`src/rtl/m2_idct_block_scheduler_if.sv`:
```
// Handshake and addressing bundle between the IDCT block scheduler and its four engines.
interface m2_idct_block_scheduler_if;
  logic        fs_start, ct_start, cs_start, ws_start;
  logic        fs_done, ct_done, cs_done, ws_done;
  logic [17:0] fs_block_addr;
  logic [8:0]  fs_row_stride;
  logic        fs_is_y;
  logic [17:0] ws_block_addr;
  logic [8:0]  ws_row_stride;
  logic        sram_owner;
  logic        dp_bank;

  modport master (
    output fs_start, ct_start, cs_start, ws_start,
    output fs_block_addr, fs_row_stride, fs_is_y,
    output ws_block_addr, ws_row_stride, sram_owner, dp_bank,
    input  fs_done, ct_done, cs_done, ws_done
  );

  modport slave (
    input  fs_start, ct_start, cs_start, ws_start,
    input  fs_block_addr, fs_row_stride, fs_is_y,
    input  ws_block_addr, ws_row_stride, sram_owner, dp_bank,
    output fs_done, ct_done, cs_done, ws_done
  );
endinterface

```
`src/rtl/m2_idct_block_scheduler.sv`:
```
// Milestone 2 IDCT block sequencer: overlaps Fetch/ComputeT/ComputeS/Write engines
// in two alternating phases and generates per-engine SRAM block addresses.
module m2_idct_block_scheduler #(
  parameter int unsigned Y_COLS      = 40,
  parameter int unsigned Y_ROWS      = 30,
  parameter int unsigned C_COLS      = 20,
  parameter int unsigned C_ROWS      = 30,
  parameter int unsigned PRE_BASE    = 76800,
  parameter int unsigned U_POST_BASE = 38400,
  parameter int unsigned V_POST_BASE = 57600
) (
  input  logic Clock,
  input  logic Resetn,
  input  logic Enable,
  m2_idct_block_scheduler_if.master eng,
  output logic busy,
  output logic done
);
  localparam int unsigned ADDR_W = 18;
  localparam int unsigned STR_W  = 9;
  localparam int unsigned COL_W  = $clog2((Y_COLS > C_COLS) ? Y_COLS : C_COLS);
  localparam int unsigned ROW_W  = $clog2((Y_ROWS > C_ROWS) ? Y_ROWS : C_ROWS);
  localparam int unsigned N_BLK  = Y_COLS * Y_ROWS + 2 * C_COLS * C_ROWS;
  localparam int unsigned CNT_W  = $clog2(N_BLK + 1);

  localparam logic [ADDR_W-1:0] Y_PRE   = ADDR_W'(PRE_BASE);
  localparam logic [ADDR_W-1:0] U_PRE   = ADDR_W'(PRE_BASE + 64 * Y_COLS * Y_ROWS);
  localparam logic [ADDR_W-1:0] V_PRE   = ADDR_W'(PRE_BASE + 64 * Y_COLS * Y_ROWS + 64 * C_COLS * C_ROWS);
  localparam logic [ADDR_W-1:0] U_POST  = ADDR_W'(U_POST_BASE);
  localparam logic [ADDR_W-1:0] V_POST  = ADDR_W'(V_POST_BASE);
  localparam logic [ADDR_W-1:0] FSTEP_Y = ADDR_W'(64 * Y_COLS);
  localparam logic [ADDR_W-1:0] FSTEP_C = ADDR_W'(64 * C_COLS);
  localparam logic [ADDR_W-1:0] WSTEP_Y = ADDR_W'(32 * Y_COLS);
  localparam logic [ADDR_W-1:0] WSTEP_C = ADDR_W'(32 * C_COLS);

  typedef enum logic [2:0] {S_IDLE, S_LI_FS, S_LI_CT, S_MA, S_MB, S_LO_WS} state_t;
  typedef enum logic [1:0] {P_Y, P_U, P_V} plane_t;

  // Fetch cursor: next block to fetch, with row-start anchors for incremental addressing.
  typedef struct packed {
    plane_t              plane;
    logic [COL_W-1:0]    col;
    logic [ROW_W-1:0]    row;
    logic [ADDR_W-1:0]   fa, fra, wa, wra;
  } cursor_t;

  typedef struct packed {
    plane_t            plane;
    logic [ADDR_W-1:0] wa;
  } desc_t;

  function automatic cursor_t cur_start();
    cursor_t c;
    c       = '0;
    c.plane = P_Y;
    c.fa    = Y_PRE;
    c.fra   = Y_PRE;
    return c;
  endfunction

  function automatic cursor_t cur_advance(input cursor_t c);
    cursor_t n;
    logic    y;
    n = c;
    y = (c.plane == P_Y);
    if (c.col != (y ? COL_W'(Y_COLS - 1) : COL_W'(C_COLS - 1))) begin
      n.col = c.col + COL_W'(1);
      n.fa  = c.fa + ADDR_W'(8);
      n.wa  = c.wa + ADDR_W'(4);
    end else begin
      n.col = '0;
      if (c.row != (y ? ROW_W'(Y_ROWS - 1) : ROW_W'(C_ROWS - 1))) begin
        n.row = c.row + ROW_W'(1);
        n.fra = c.fra + (y ? FSTEP_Y : FSTEP_C);
        n.wra = c.wra + (y ? WSTEP_Y : WSTEP_C);
      end else begin
        n.row = '0;
        case (c.plane)
          P_Y:     begin n.plane = P_U; n.fra = U_PRE; n.wra = U_POST; end
          P_U:     begin n.plane = P_V; n.fra = V_PRE; n.wra = V_POST; end
          default: begin n.plane = P_Y; n.fra = Y_PRE; n.wra = '0;     end
        endcase
      end
      n.fa = n.fra;
      n.wa = n.wra;
    end
    return n;
  endfunction

  state_t              state_q, state_d;
  logic [3:0]          pend_q, pend_d, start_q, start_d, done_in;
  logic                ma_fs_q, ma_fs_d;
  logic [CNT_W-1:0]    fcnt_q, fcnt_d;
  cursor_t             cur_q, cur_d, cur_sel;
  desc_t               desc_f_q, desc_f_d, desc_c_q, desc_c_d;
  logic [ADDR_W-1:0]   fs_block_addr_q, fs_block_addr_d, ws_block_addr_q, ws_block_addr_d;
  logic [STR_W-1:0]    fs_row_stride_q, fs_row_stride_d, ws_row_stride_q, ws_row_stride_d;
  logic                fs_is_y_q, fs_is_y_d, sram_owner_q, sram_owner_d;
  logic                dp_bank_q, dp_bank_d, busy_q, busy_d, done_q, done_d;
  logic                enter, issue_fs, issue_ct, issue_cs, issue_ws;

  assign done_in = {eng.ws_done, eng.cs_done, eng.ct_done, eng.fs_done};

  // Phase sequencing: a state ends on the edge its last pending engine reports done.
  always_comb begin
    state_d         = state_q;
    pend_d          = pend_q & ~done_in;
    start_d         = '0;
    ma_fs_d         = ma_fs_q;
    fcnt_d          = fcnt_q;
    cur_d           = cur_q;
    cur_sel         = cur_q;
    desc_f_d        = desc_f_q;
    desc_c_d        = desc_c_q;
    fs_block_addr_d = fs_block_addr_q;
    fs_row_stride_d = fs_row_stride_q;
    fs_is_y_d       = fs_is_y_q;
    ws_block_addr_d = ws_block_addr_q;
    ws_row_stride_d = ws_row_stride_q;
    sram_owner_d    = sram_owner_q;
    dp_bank_d       = dp_bank_q;
    done_d          = 1'b0;
    issue_fs        = 1'b0;
    issue_ct        = 1'b0;
    issue_cs        = 1'b0;
    issue_ws        = 1'b0;

    case (state_q)
      S_IDLE:  if (Enable)         state_d = S_LI_FS;
      S_LI_FS: if (pend_d == '0)   state_d = S_LI_CT;
      S_LI_CT: if (pend_d == '0)   state_d = S_MA;
      S_MA:    if (pend_d == '0)   state_d = ma_fs_q ? S_MB : S_LO_WS;
      S_MB:    if (pend_d == '0)   state_d = S_MA;
      S_LO_WS: if (pend_d == '0) begin
        state_d = S_IDLE;
        done_d  = 1'b1;
      end
      default: state_d = S_IDLE;
    endcase

    enter = (state_d != state_q);
    if (enter) begin
      if (state_d == S_LI_FS) cur_sel = cur_start();
      issue_fs = (state_d == S_LI_FS) || ((state_d == S_MA) && (fcnt_q != CNT_W'(N_BLK)));
      issue_ct = (state_d == S_LI_CT) || (state_d == S_MB);
      issue_cs = (state_d == S_MA);
      issue_ws = (state_d == S_MB) || (state_d == S_LO_WS);
      start_d  = {issue_ws, issue_cs, issue_ct, issue_fs};
      pend_d   = start_d;
      sram_owner_d = (state_d == S_MB) || (state_d == S_LO_WS);
      if (state_d == S_MA) ma_fs_d = issue_fs;
      if (issue_ct) desc_c_d = desc_f_q;
      if (issue_fs) begin
        fs_block_addr_d = cur_sel.fa;
        fs_is_y_d       = (cur_sel.plane == P_Y);
        fs_row_stride_d = (cur_sel.plane == P_Y) ? STR_W'(8 * Y_COLS) : STR_W'(8 * C_COLS);
        dp_bank_d       = ~dp_bank_q;
        desc_f_d        = '{plane: cur_sel.plane, wa: cur_sel.wa};
        cur_d           = cur_advance(cur_sel);
        fcnt_d          = (state_d == S_LI_FS) ? CNT_W'(1) : fcnt_q + CNT_W'(1);
      end
      // The write descriptor is held directly in the ws_* output registers.
      if (issue_ws) begin
        ws_block_addr_d = desc_c_q.wa;
        ws_row_stride_d = (desc_c_q.plane == P_Y) ? STR_W'(4 * Y_COLS) : STR_W'(4 * C_COLS);
      end
    end
    busy_d = (state_d != S_IDLE);
  end

  always_ff @(posedge Clock or negedge Resetn) begin
    if (!Resetn) begin
      state_q         <= S_IDLE;
      pend_q          <= '0;
      start_q         <= '0;
      ma_fs_q         <= 1'b0;
      fcnt_q          <= '0;
      cur_q           <= '0;
      desc_f_q        <= '0;
      desc_c_q        <= '0;
      fs_block_addr_q <= '0;
      fs_row_stride_q <= '0;
      fs_is_y_q       <= 1'b0;
      ws_block_addr_q <= '0;
      ws_row_stride_q <= '0;
      sram_owner_q    <= 1'b0;
      dp_bank_q       <= 1'b0;
      busy_q          <= 1'b0;
      done_q          <= 1'b0;
    end else begin
      state_q         <= state_d;
      pend_q          <= pend_d;
      start_q         <= start_d;
      ma_fs_q         <= ma_fs_d;
      fcnt_q          <= fcnt_d;
      cur_q           <= cur_d;
      desc_f_q        <= desc_f_d;
      desc_c_q        <= desc_c_d;
      fs_block_addr_q <= fs_block_addr_d;
      fs_row_stride_q <= fs_row_stride_d;
      fs_is_y_q       <= fs_is_y_d;
      ws_block_addr_q <= ws_block_addr_d;
      ws_row_stride_q <= ws_row_stride_d;
      sram_owner_q    <= sram_owner_d;
      dp_bank_q       <= dp_bank_d;
      busy_q          <= busy_d;
      done_q          <= done_d;
    end
  end

  assign eng.fs_start      = start_q[0];
  assign eng.ct_start      = start_q[1];
  assign eng.cs_start      = start_q[2];
  assign eng.ws_start      = start_q[3];
  assign eng.fs_block_addr = fs_block_addr_q;
  assign eng.fs_row_stride = fs_row_stride_q;
  assign eng.fs_is_y       = fs_is_y_q;
  assign eng.ws_block_addr = ws_block_addr_q;
  assign eng.ws_row_stride = ws_row_stride_q;
  assign eng.sram_owner    = sram_owner_q;
  assign eng.dp_bank       = dp_bank_q;
  assign busy              = busy_q;
  assign done              = done_q;
endmodule

```
`src/flat_wrapper.sv`:
```
// flat-port wrapper written by rule: the top's interface ports become plain ports
module m2_idct_block_scheduler_flat 
#(
  parameter int unsigned Y_COLS      = 40,
  parameter int unsigned Y_ROWS      = 30,
  parameter int unsigned C_COLS      = 20,
  parameter int unsigned C_ROWS      = 30,
  parameter int unsigned PRE_BASE    = 76800,
  parameter int unsigned U_POST_BASE = 38400,
  parameter int unsigned V_POST_BASE = 57600
)
  (Clock, Resetn, Enable, busy, done, eng_fs_start, eng_ct_start, eng_cs_start, eng_ws_start, eng_fs_block_addr, eng_fs_row_stride, eng_fs_is_y, eng_ws_block_addr, eng_ws_row_stride, eng_sram_owner, eng_dp_bank, eng_fs_done, eng_ct_done, eng_cs_done, eng_ws_done);
  m2_idct_block_scheduler_if eng_i ();
  input  logic Clock;
  input  logic Resetn;
  input  logic Enable;
  output logic busy;
  output logic done;
  output wire logic [$bits(eng_i.fs_start)-1:0] eng_fs_start;
  output wire logic [$bits(eng_i.ct_start)-1:0] eng_ct_start;
  output wire logic [$bits(eng_i.cs_start)-1:0] eng_cs_start;
  output wire logic [$bits(eng_i.ws_start)-1:0] eng_ws_start;
  output wire logic [$bits(eng_i.fs_block_addr)-1:0] eng_fs_block_addr;
  output wire logic [$bits(eng_i.fs_row_stride)-1:0] eng_fs_row_stride;
  output wire logic [$bits(eng_i.fs_is_y)-1:0] eng_fs_is_y;
  output wire logic [$bits(eng_i.ws_block_addr)-1:0] eng_ws_block_addr;
  output wire logic [$bits(eng_i.ws_row_stride)-1:0] eng_ws_row_stride;
  output wire logic [$bits(eng_i.sram_owner)-1:0] eng_sram_owner;
  output wire logic [$bits(eng_i.dp_bank)-1:0] eng_dp_bank;
  input wire logic [$bits(eng_i.fs_done)-1:0] eng_fs_done;
  input wire logic [$bits(eng_i.ct_done)-1:0] eng_ct_done;
  input wire logic [$bits(eng_i.cs_done)-1:0] eng_cs_done;
  input wire logic [$bits(eng_i.ws_done)-1:0] eng_ws_done;
  assign eng_fs_start = eng_i.fs_start;
  assign eng_ct_start = eng_i.ct_start;
  assign eng_cs_start = eng_i.cs_start;
  assign eng_ws_start = eng_i.ws_start;
  assign eng_fs_block_addr = eng_i.fs_block_addr;
  assign eng_fs_row_stride = eng_i.fs_row_stride;
  assign eng_fs_is_y = eng_i.fs_is_y;
  assign eng_ws_block_addr = eng_i.ws_block_addr;
  assign eng_ws_row_stride = eng_i.ws_row_stride;
  assign eng_sram_owner = eng_i.sram_owner;
  assign eng_dp_bank = eng_i.dp_bank;
  assign eng_i.fs_done = eng_fs_done;
  assign eng_i.ct_done = eng_ct_done;
  assign eng_i.cs_done = eng_cs_done;
  assign eng_i.ws_done = eng_ws_done;
  m2_idct_block_scheduler #(.Y_COLS(Y_COLS), .Y_ROWS(Y_ROWS), .C_COLS(C_COLS), .C_ROWS(C_ROWS), .PRE_BASE(PRE_BASE), .U_POST_BASE(U_POST_BASE), .V_POST_BASE(V_POST_BASE)) u_core (.Clock(Clock), .Resetn(Resetn), .Enable(Enable), .eng(eng_i), .busy(busy), .done(done));
endmodule
```
`config.mk`:
```
export PLATFORM = asap7
export DESIGN_NAME = m2_idct_block_scheduler_flat
export DESIGN_NICKNAME = d
export VERILOG_FILES = /design/src/rtl/m2_idct_block_scheduler_if.sv /design/src/rtl/m2_idct_block_scheduler.sv /design/src/flat_wrapper.sv
export SDC_FILE = /design/constraint.sdc
export NUM_CORES = 1
export LEC_CHECK = 0
export BUFFER_PORTS_ARGS = -buffer_cell BUFx2_ASAP7_75t_R
export CORE_ASPECT_RATIO = 0.75
export CORE_MARGIN = 1.2
export CORE_UTILIZATION = 42
export CORNER = BC
export DETAILED_ROUTE_END_ITERATION = 6
export PLACE_DENSITY = 0.7
export REMOVE_ABC_BUFFERS = 1
export SYNTH_ARGS = -nofsm -noshare
export SYNTH_HDL_FRONTEND = slang
export SYNTH_SLANG_ARGS = --single-unit
```
`constraint.sdc`:
```
# times in ps, capacitances in fF
create_clock -name Clock -period 415 [get_ports Clock]
set_clock_uncertainty 5 [all_clocks]
set_input_delay 41.5 -clock Clock [delete_from_list [all_inputs] [get_ports Clock]]
set_output_delay 41.5 -clock Clock [all_outputs]
set_load 10 [all_outputs]
```
==> results of run 1 <==
-- power breakdown --
group | switching, mW | total, mW | internal (mW)
Clock | 0.310 | 0.721 | 0.411
Combinational | 1.31 | 2.11 | 0.804
Sequential | 0.242 | 1.24 | 1.00
Total | 1.86 | 4.08 | 2.22
-- cell type report --
cell class	count	share of cell area [%]
Tie cell	203	5.24
Clock inverter	12	1.08
Tap cell	118	2.03
Clock buffer	20	3.36
Sequential cell	193	43.2
Timing Repair Buffer	85	3.95
Multi-Input combinational cell	632	38.1
Inverter	119	3.09
-- worst max-delay path by stage --
stage,startpoint,to,slack [ps],depth (start not counted)
after floorplan,u_core.state_q[0],u_core.cur_q[64],-320,8
after global placement,eng_ws_done,u_core.cur_q[70],56,13
after detailed placement,eng_ws_done,u_core.cur_q[70],52,13
after CTS,u_core.state_q[1],u_core.cur_q[70],50,12
after global routing,u_core.state_q[1],u_core.cur_q[70],39,12
final,u_core.cur_q[83],u_core.cur_q[70],48,12
-- worst max-delay path: cells and delay by family (launching register included) --
| family | cells | cell delay [ps] |
|---|---|---|
| compound gates | 6 | 141 |
| xor+xnor | 1 | 18 |
| fa+ha+maj | 1 | 17 |
| flops | 1 | 56 |
| simple gates | 4 | 109 |
-- sequential cells by signal (all words and copies together), names as in the netlist --
| register | cells |
|---|---|
| u_core.desc_f_q | 20 |
| u_core.busy | 1 |
| u_core.fcnt_q | 12 |
| u_core.desc_c_q | 20 |
| u_core.eng.fs_row_stride | 2 |
| u_core.eng.dp_bank | 1 |
| u_core.eng.ws_row_stride | 2 |
| u_core.start_q | 4 |
| u_core.eng.fs_block_addr | 18 |
| u_core.done | 1 |
| u_core.state_q | 3 |
| u_core.ma_fs_q | 1 |
| u_core.eng.sram_owner | 1 |
| u_core.cur_q | 85 |
| u_core.pend_q | 4 |
| u_core.eng.ws_block_addr | 18 |
-- stage by stage --
stage	area, µm²	setup TNS, ps
after floorplan	152	-34864
after global placement	161	0
after detailed placement	161	0
after CTS	169	0
after global routing	169	0
final	169	0
-- layout by cell type, fill, tap and decap left out, types with 3 or more instances in the layout --
cell	n
OR3x1	76
OA211x2	20
OA21x2	66
AND2x2	42
XNOR2x2	14
DFFASRHQNx1	193
AOI21x1	36
NOR2x1	55
AOI22x1	4
AO21x1	63
INVx1	118
OAI22x1	5
TIEHIx1	193
BUFx6f	3
AO221x1	7
NAND2x1	59
INVx5	4
XOR2x2	4
BUFx3	17
OAI21x1	43
AND4x1	12
BUFx2	66
AO22x1	8
INVx3	4
AOI211x1	3
NAND3x1	3
AO32x1	15
AND3x1	44
TIELOx1	10
OR5x1	7
BUFx16f	16
OR2x2	10
OR4x1	22
AND5x1	3
-- cells by family after synthesis --
group / Yosys count / share of synthesized area (%)
flops: 193 / 49.1
compound gates: 275 / 20.4
xor+xnor: 19 / 2.06
buf+inv: 195 / 7.57
simple gates: 337 / 20.6
fa+ha+maj: 1 / 0.137
other cells: 2 / 0.0587
-- per-layer routing --
layer | vias up | wire length (µm)
M5 | 0 | 62
M2 | 5803 | 1180
M3 | 677 | 1400
M4 | 76 | 298
M1 | 3719 | -
M6 | 0 | 0
M7 | - | 0
==> impl_metrics.ini, run 1 <==
[global_route]
top_usage_layer = M2
use_m3_pct = 15.5
grt_pass1_wl_um = 4710
grt_usage_pct = 8.02
m4_usage_pct = 2.08
grt-ovfl-total = 0
grt_pass1_vias = 9077
use_m2_pct = 20.1
grt_max_degree = 90

[floorplanning]
die_w_um = 24.1
die_h_um = 18.7
rows = 59
coreArea_um2 = 345
initial_utilization_pct = 43.2
dieArea_um2 = 452
io_pins = 70

[clock_tree]
clock_latency_ps = 61
cts_tree = done
post_cts_resized = 0
numCtsBuffers = 17
clk_pin_slew_ps = 11
htree_levels = 4
ctsHoldBuffers = 5
cts-root-buf = BUFx8
numClockSinks = 193
cts_setup_buffers = 0
clockBufferDepth = 2

[synth]
yosysMostFrequentCell = DFFASRHQNx1
synth_top_area_cell = DFFASRHQNx1
synth_seq_area_share_pct = 49.1
synth_top_area_share_pct = 49.1
synthTopCellsByCount = DFFASRHQNx1 (193), INVx1 (118), OR3x1 (76)
syn_area_um2 = 149
avgSynthCellArea_um2 = 0.146
ys_types = 40
synth_cells = 1022
async_reset_ff_share_pct = 100
synth-warning-count = 1
synth_flop_cell = DFFASRHQNx1
ys_ff_latch = 193
netlist_top_cells_area = DFFASRHQNx1 (49%), OA21x2 (4.5%), OR3x1 (4.5%)

[critical_path]
r2r-start = u_core.cur_q[83]
worst-path-max-fanout = 10
cp_cell_sequence = AND2x2 > OR2x2 > AOI21x1 > AO22x1 > AO32x1 > FAx1 > OR3x1 > OR3x1 > XNOR2x2 > AO221x1 > OA211x2 > AOI211x1
critPathArrivalTime_ps = 407
slowest_delay_ps = 56
ff2ff_setup_slack_ps = 48
critPathCaptureType = flop
worst_path_max_delay_cell = DFFASRHQNx1
criticalPathCategory = reg2reg
reg2regPathDepth = 12
crit_required_ps = 455
cp-start-kind = flop
crit_top_cell = OR3x1
reg2reg_to = u_core.cur_q[70]

[sta]
hold_slack_ps = 9.14
final.setup.worst_slack_ps = 47.9
rsz0062_at_grt = no
setup_viol = 0
worst_pin_slew_ps = 179
maxSlewHeadroom_pct = 44.1
maxSlewViolCount = 0
fmax_ghz = 2.72
finalHoldViolations = 0
period_needed_ps = 367
period_share_pct = 88.4

[drt]
drc = 0
ant_nets = 0
route.vias.total = 10300
viasPerCell = 7.43
first_iter_violations = 257
routedWlPerCell_um = 2.13
wirelength_um = 2950
first_pass_iters = 4

[final_layout]
diodes = 0
nets = 1259
utilization_pct = 49.1
area_growth_pct = 13.7
multi_input_area_um2 = 64.4
fillers = 1687
layoutNonFillerInstCount = 1382
drive_above_1_share_pct = 22.2
regArea_um2 = 73.2

[power_and_ir_drop]
power.leakage_nw = 82.5
irDropWorstVdd_uv = 11400
p_total_mw = 4.08
power_density_nw_per_um2 = 24100

[run]
maxCapViolCount = 0

[place]
placed_cells = 1344
hpwl_um = 2030
finalWeightedCongestion = 0.570
post-place-ws_ps = 52.1
portBuffers = 59

[status]
outcome = finished clean

[worst_hold_path]
worstHoldPathType = in2async
Note: power is estimated with default switching activity, not from simulation.
==> run 2, diff against run 1 <==
--- a/config.mk
+++ b/config.mk
@@ -6,7 +6,7 @@
 export NUM_CORES = 1
 export LEC_CHECK = 0
 export BUFFER_PORTS_ARGS = -buffer_cell BUFx2_ASAP7_75t_R
-export CORE_ASPECT_RATIO = 0.75
+export CORE_ASPECT_RATIO = 0.9
 export CORE_MARGIN = 1.2
 export CORE_UTILIZATION = 42
 export CORNER = BC
==> run 2 against run 1 <==
Effect of this change: clock-buffer cell count is 3 higher; global-route usage is 0.21 points lower; clock power fell by 18%; non-clock buffer count up 1; via count fell by 1.3%; wire length fell by 1.3%; core utilization fell by 0.54 points; final area decreased by 0.55%; first-iteration DRC count grew 38%; maximum frequency fell by 3.3%; cell count up 0.94%; largest power group unchanged; highest routed layer unchanged.
==> impl_metrics.ini, run 2 (same netlist as run 1, synthesis figures left out) <==
[status]
outcome = finished clean

[floorplanning]
io_pins = 70
coreArea_um2 = 347
initial_utilization_pct = 42.9
dieArea_um2 = 451
die_w_um = 22.3
rows = 65
die_h_um = 20.3

[sta]
rsz0062_at_grt = no
final.setup.worst_slack_ps = 35.5
finalHoldViolations = 0
fmax_ghz = 2.64
tns_ps = 0
setup_viol = 0
period_share_pct = 91.4
worst_pin_slew_ps = 217
maxSlewViolCount = 0
hold_slack_ps = 6.52
period_needed_ps = 379
maxSlewHeadroom_pct = 32.2

[drt]
wirelength_um = 2910
ant_nets = 0
viasPerCell = 7.27
route.vias.total = 10100
routedWlPerCell_um = 2.09
wl_m4_um = 261
first_iter_violations = 354
first_pass_iters = 6
drc = 0
m2_length_um = 1180
dr_wl_m3_um = 1430

[clock_tree]
cts_tree = done
cts-root-buf = BUFx4
cts_setup_buffers = 0
htree_levels = 4
clockBufferDepth = 2
numCtsBuffers = 17
numClockSinks = 193
clock_latency_ps = 66
clk_pin_slew_ps = 17

[place]
post-place-ws_ps = 49.1
portBuffers = 59
finalWeightedCongestion = 0.588
placed_cells = 1357
hpwl_um = 2000

[global_route]
use_m2_pct = 19.2
top_usage_layer = M2
grt_max_degree = 89
grt-ovfl-total = 0
m4_usage_pct = 2.15
grt_pass1_vias = 8860
grt_pass1_wl_um = 4650
grt_usage_pct = 7.81
use_m3_pct = 15.4

[critical_path]
critPathArrivalTime_ps = 428
cp-start-kind = flop
critPathCaptureType = flop
criticalPathCategory = reg2reg
worst-path-max-fanout = 34
crit_required_ps = 464
ff2ff_setup_slack_ps = 36

[final_layout]
largest_reg_flops = 85
fillers = 1772
top_regs = u_core.cur_q: 85 flops, u_core.desc_c_q: 20 flops, u_core.desc_f_q: 20 flops
layoutNonFillerInstCount = 1395
diodes = 0
area_growth_pct = 13.1
nets = 1260
mostFrequentLayoutCells = DFFASRHQNx1 (193), TIEHIx1 (193), INVx1 (118)
largest-register = u_core.cur_q
drive_above_1_share_pct = 22.3

[power_and_ir_drop]
power.leakage_nw = 80.8
p_total_mw = 3.95
irDropWorstVdd_uv = 6810
power_density_nw_per_um2 = 23400

[worst_hold_path]
worstHoldPathType = in2reg

[run]
maxCapViolCount = 0
[run 2: worst paths after layout]
check / from / end / cells after the start
min reg2reg: u_core.desc_f_q[16] / u_core.desc_f_q[16] / 1
max reg2reg: u_core.state_q[2] / u_core.fcnt_q[1] / 10
min in group asynchronous: Resetn / u_core.eng.fs_block_addr[4] / 3
max in group asynchronous: Resetn / u_core.eng.fs_block_addr[8] / 4
max: u_core.state_q[2] / u_core.fcnt_q[1] / 10
min: eng_cs_done / u_core.pend_q[2] / 4
[run 2: per-stage QoR]
stage | util, % | cell area (µm²)
after floorplan | - | 152
after global placement | 46.6 | 162
after detailed placement | 46.6 | 162
after CTS | 48.5 | 168
after global routing | 48.6 | 168
final | 48.6 | 168
[run 2: cell type report]
cell class | count | area, µm² | area share [%]
flip-flops and latches | 193 | 73.2 | 43.4
multi-input cells | 632 | 64.4 | 38.3
tie cells | 203 | 8.88 | 5.27
repair buffers | 86 | 6.72 | 3.99
inverters | 119 | 5.23 | 3.11
clock buffers | 23 | 4.39 | 2.61
well taps | 130 | 3.79 | 2.25
clock inverters | 9 | 1.81 | 1.07
[run 2: worst max-delay path, stage by stage (launching register included)]
cell and delay [ps]:
DFFASRHQNx1 45, BUFx3 24, XOR2x1 20, AND4x1 23, OR2x2 22, OA211x2 25
OAI21x1 20, INVx3 35, BUFx3 48, OA211x2 54, AOI21x1 10
[run 2: metal layers]
layer / vias to the layer above / share of wire [%]
M5: 0 / 1.7
M7: - / 0
M2: 5792 / 40
M6: 0 / 0
M1: 3721 / -
M3: 569 / 49
M4: 60 / 9.0
[run 2: report_power, final]
part | internal [mW] | switching, mW
Sequential | 0.997 | 0.236
Combinational | 0.804 | 1.32
Clock | 0.311 | 0.279
[run 2: repair_timing]
action / CTS / global route
hold endpoints to repair: 10 / 2
setup endpoints to repair: 0 / 0
resized for setup: 0 / 0
hold buffers: 5 / 1
==> run 3, diff against run 2 <==
--- a/config.mk
+++ b/config.mk
@@ -10,6 +10,7 @@
 export CORE_MARGIN = 1.2
 export CORE_UTILIZATION = 42
 export CORNER = BC
+export CTS_BUF_LIST = BUFx8_ASAP7_75t_R
 export DETAILED_ROUTE_END_ITERATION = 6
 export PLACE_DENSITY = 0.7
 export REMOVE_ABC_BUFFERS = 1
==> run 3 against run 2 <==
Effect of this change: the flow now finishes with violations (negative hold slack); sequential share of layout area rose by 0.37 points; maximum frequency rose by 1.8%; sequential cell count did not move.
==> impl_metrics.ini, run 3 (same netlist as run 1, synthesis figures left out) <==
[status]
outcome = complete, but fails checks
violations = negative hold slack

[drt]
dr_wl_m3_um = 1420
routedWlPerCell_um = 2.09
route.vias.total = 10100
first_iter_violations = 366
viasPerCell = 7.30
wl_m4_um = 274
wirelength_um = 2900
m2_length_um = 1160
first_pass_iters = 6
ant_nets = 0
drc = 0

[sta]
period_needed_ps = 373
final.setup.worst_slack_ps = 42.3
maxSlewHeadroom_pct = 36.0
period_share_pct = 89.8
worst_pin_slew_ps = 205
rsz0062_at_grt = no
setup_viol = 0
fmax_ghz = 2.68
finalHoldViolations = 2
maxSlewViolCount = 0
hold_slack_ps = -0.885

[power_and_ir_drop]
power_frac_comb_pct = 55.2
irDropWorstVdd_uv = 6750
p_sw_mw = 1.82
p_clk_share_pct = 12.7
seqPwrFrac_pct = 32.1
swShare_pct = 47.5
power.leakage_nw = 79.3
power_density_nw_per_um2 = 23000
intPower_mw = 2.02

[clock_tree]
clockBufferDepth = 2
clock_latency_ps = 51
cts_tree = done
htree_levels = 4
ctsHoldBuffers = 0
cts-root-buf = BUFx8
numClockSinks = 193
post_cts_resized = 0
clk_pin_slew_ps = 17
numCtsBuffers = 17
cts_setup_buffers = 0

[final_layout]
layoutNonFillerInstCount = 1389
drive_above_1_share_pct = 21.8
diodes = 0
largest_reg_flops = 85
largest-register = u_core.cur_q
top_regs = u_core.cur_q: 85 flops, u_core.desc_c_q: 20 flops, u_core.desc_f_q: 20 flops
area_growth_pct = 12.1
mostFrequentLayoutCells = DFFASRHQNx1 (193), TIEHIx1 (193), INVx1 (120)
nets = 1254
fillers = 1770

[place]
placed_cells = 1357
hpwl_um = 2000
post-place-ws_ps = 49.1
finalWeightedCongestion = 0.588
portBuffers = 59

[global_route]
grt-ovfl-total = 0
grt_pass1_wl_um = 4640
grt_max_degree = 89
grt_usage_pct = 7.80
grt_pass1_vias = 8800

[floorplanning]
dieArea_um2 = 451
coreArea_um2 = 347
initial_utilization_pct = 42.9
io_pins = 70
die_w_um = 22.3
die_h_um = 20.3
rows = 65

[critical_path]
worst-path-max-fanout = 10
critPathArrivalTime_ps = 402
cp-start-kind = flop
crit_required_ps = 444
critPathCaptureType = flop
criticalPathCategory = reg2reg

[run]
maxCapViolCount = 0

[worst_hold_path]
worstHoldPathType = in2async
-- run 3: cell types whose count changed in the layout (fill, tap and decap cells not counted), sizes merged --
| cell | change |
|---|---|
| INV | +5 |
| BUF | -11 |
-- run 3: final timing paths --
kind / startpoint / end / slack (ps) / cells after the start
setup / recovery: u_core.state_q[0] / u_core.cur_q[70] / 42 / 12
hold / removal: Resetn / u_core.eng.fs_block_addr[4] / -0.9 / 1
setup reg to reg: u_core.state_q[0] / u_core.cur_q[70] / 42 / 12
hold reg to reg: u_core.desc_f_q[16] / u_core.desc_f_q[16] / 33 / 1
max in group asynchronous: Resetn / u_core.eng.fs_block_addr[8] / 273 / 2
min in group Clock: eng_cs_done / u_core.pend_q[2] / 9 / 3
-- run 3: routing by layer --
layer | share of wire (%) | global-route usage [%]
M2 | 40 | 19.2
M3 | 49 | 15.4
M4 | 9.4 | 2.10
M5 | 1.7 | 1.44
M6 | 0 | 0
M7 | 0 | 0
-- run 3: metrics by stage --
| step | total power, mW | area [µm²] | utilization [%] | TNS, ps |
|---|---|---|---|---|
| finish | 3.84 | 167 | 48.2 | 0 |
| global route | 3.98 | 167 | 48.2 | 0 |
| CTS | 3.85 | 167 | 48.2 | 0 |
| detailed placement | 3.37 | 162 | 46.6 | 0 |
| global placement | 3.35 | 162 | 46.6 | 0 |
| floorplan | 3.04 | 152 | - | -34864 |
-- run 3: critical path: stages (launching register included) --
cell and delay (ps):
DFFASRHQNx1 57, AND4x1 40, OR2x2 25, AOI21x1 19, AO22x1 28, AO32x1 25
FAx1 21, OR3x1 24, OR3x1 17, XNOR2x2 24, AO221x1 29, OA211x2 31
AOI211x1 10
-- run 3: final cells by class --
type	instances	area, µm²	share of cell area [%]
clock buffers	18	3.15	1.89
clock inverters	14	2.07	1.24
repair buffers	80	6.28	3.76
multi-input cells	632	64.4	38.6
inverters	119	5.23	3.13
flip-flops and latches	193	73.2	43.8
tie cells	203	8.88	5.32
well taps	130	3.79	2.27
-- run 3: power by group through the flow --
stage	registers, mW	logic, mW	clock network (mW)
6_report	1.23	2.12	0.487
5_1_grt	1.25	2.21	0.512
4_1_cts	1.23	2.12	0.492
3_5_place_dp	1.25	2.12	0
3_3_place_gp	1.25	2.10	0
2_1_floorplan	1.23	1.81	0
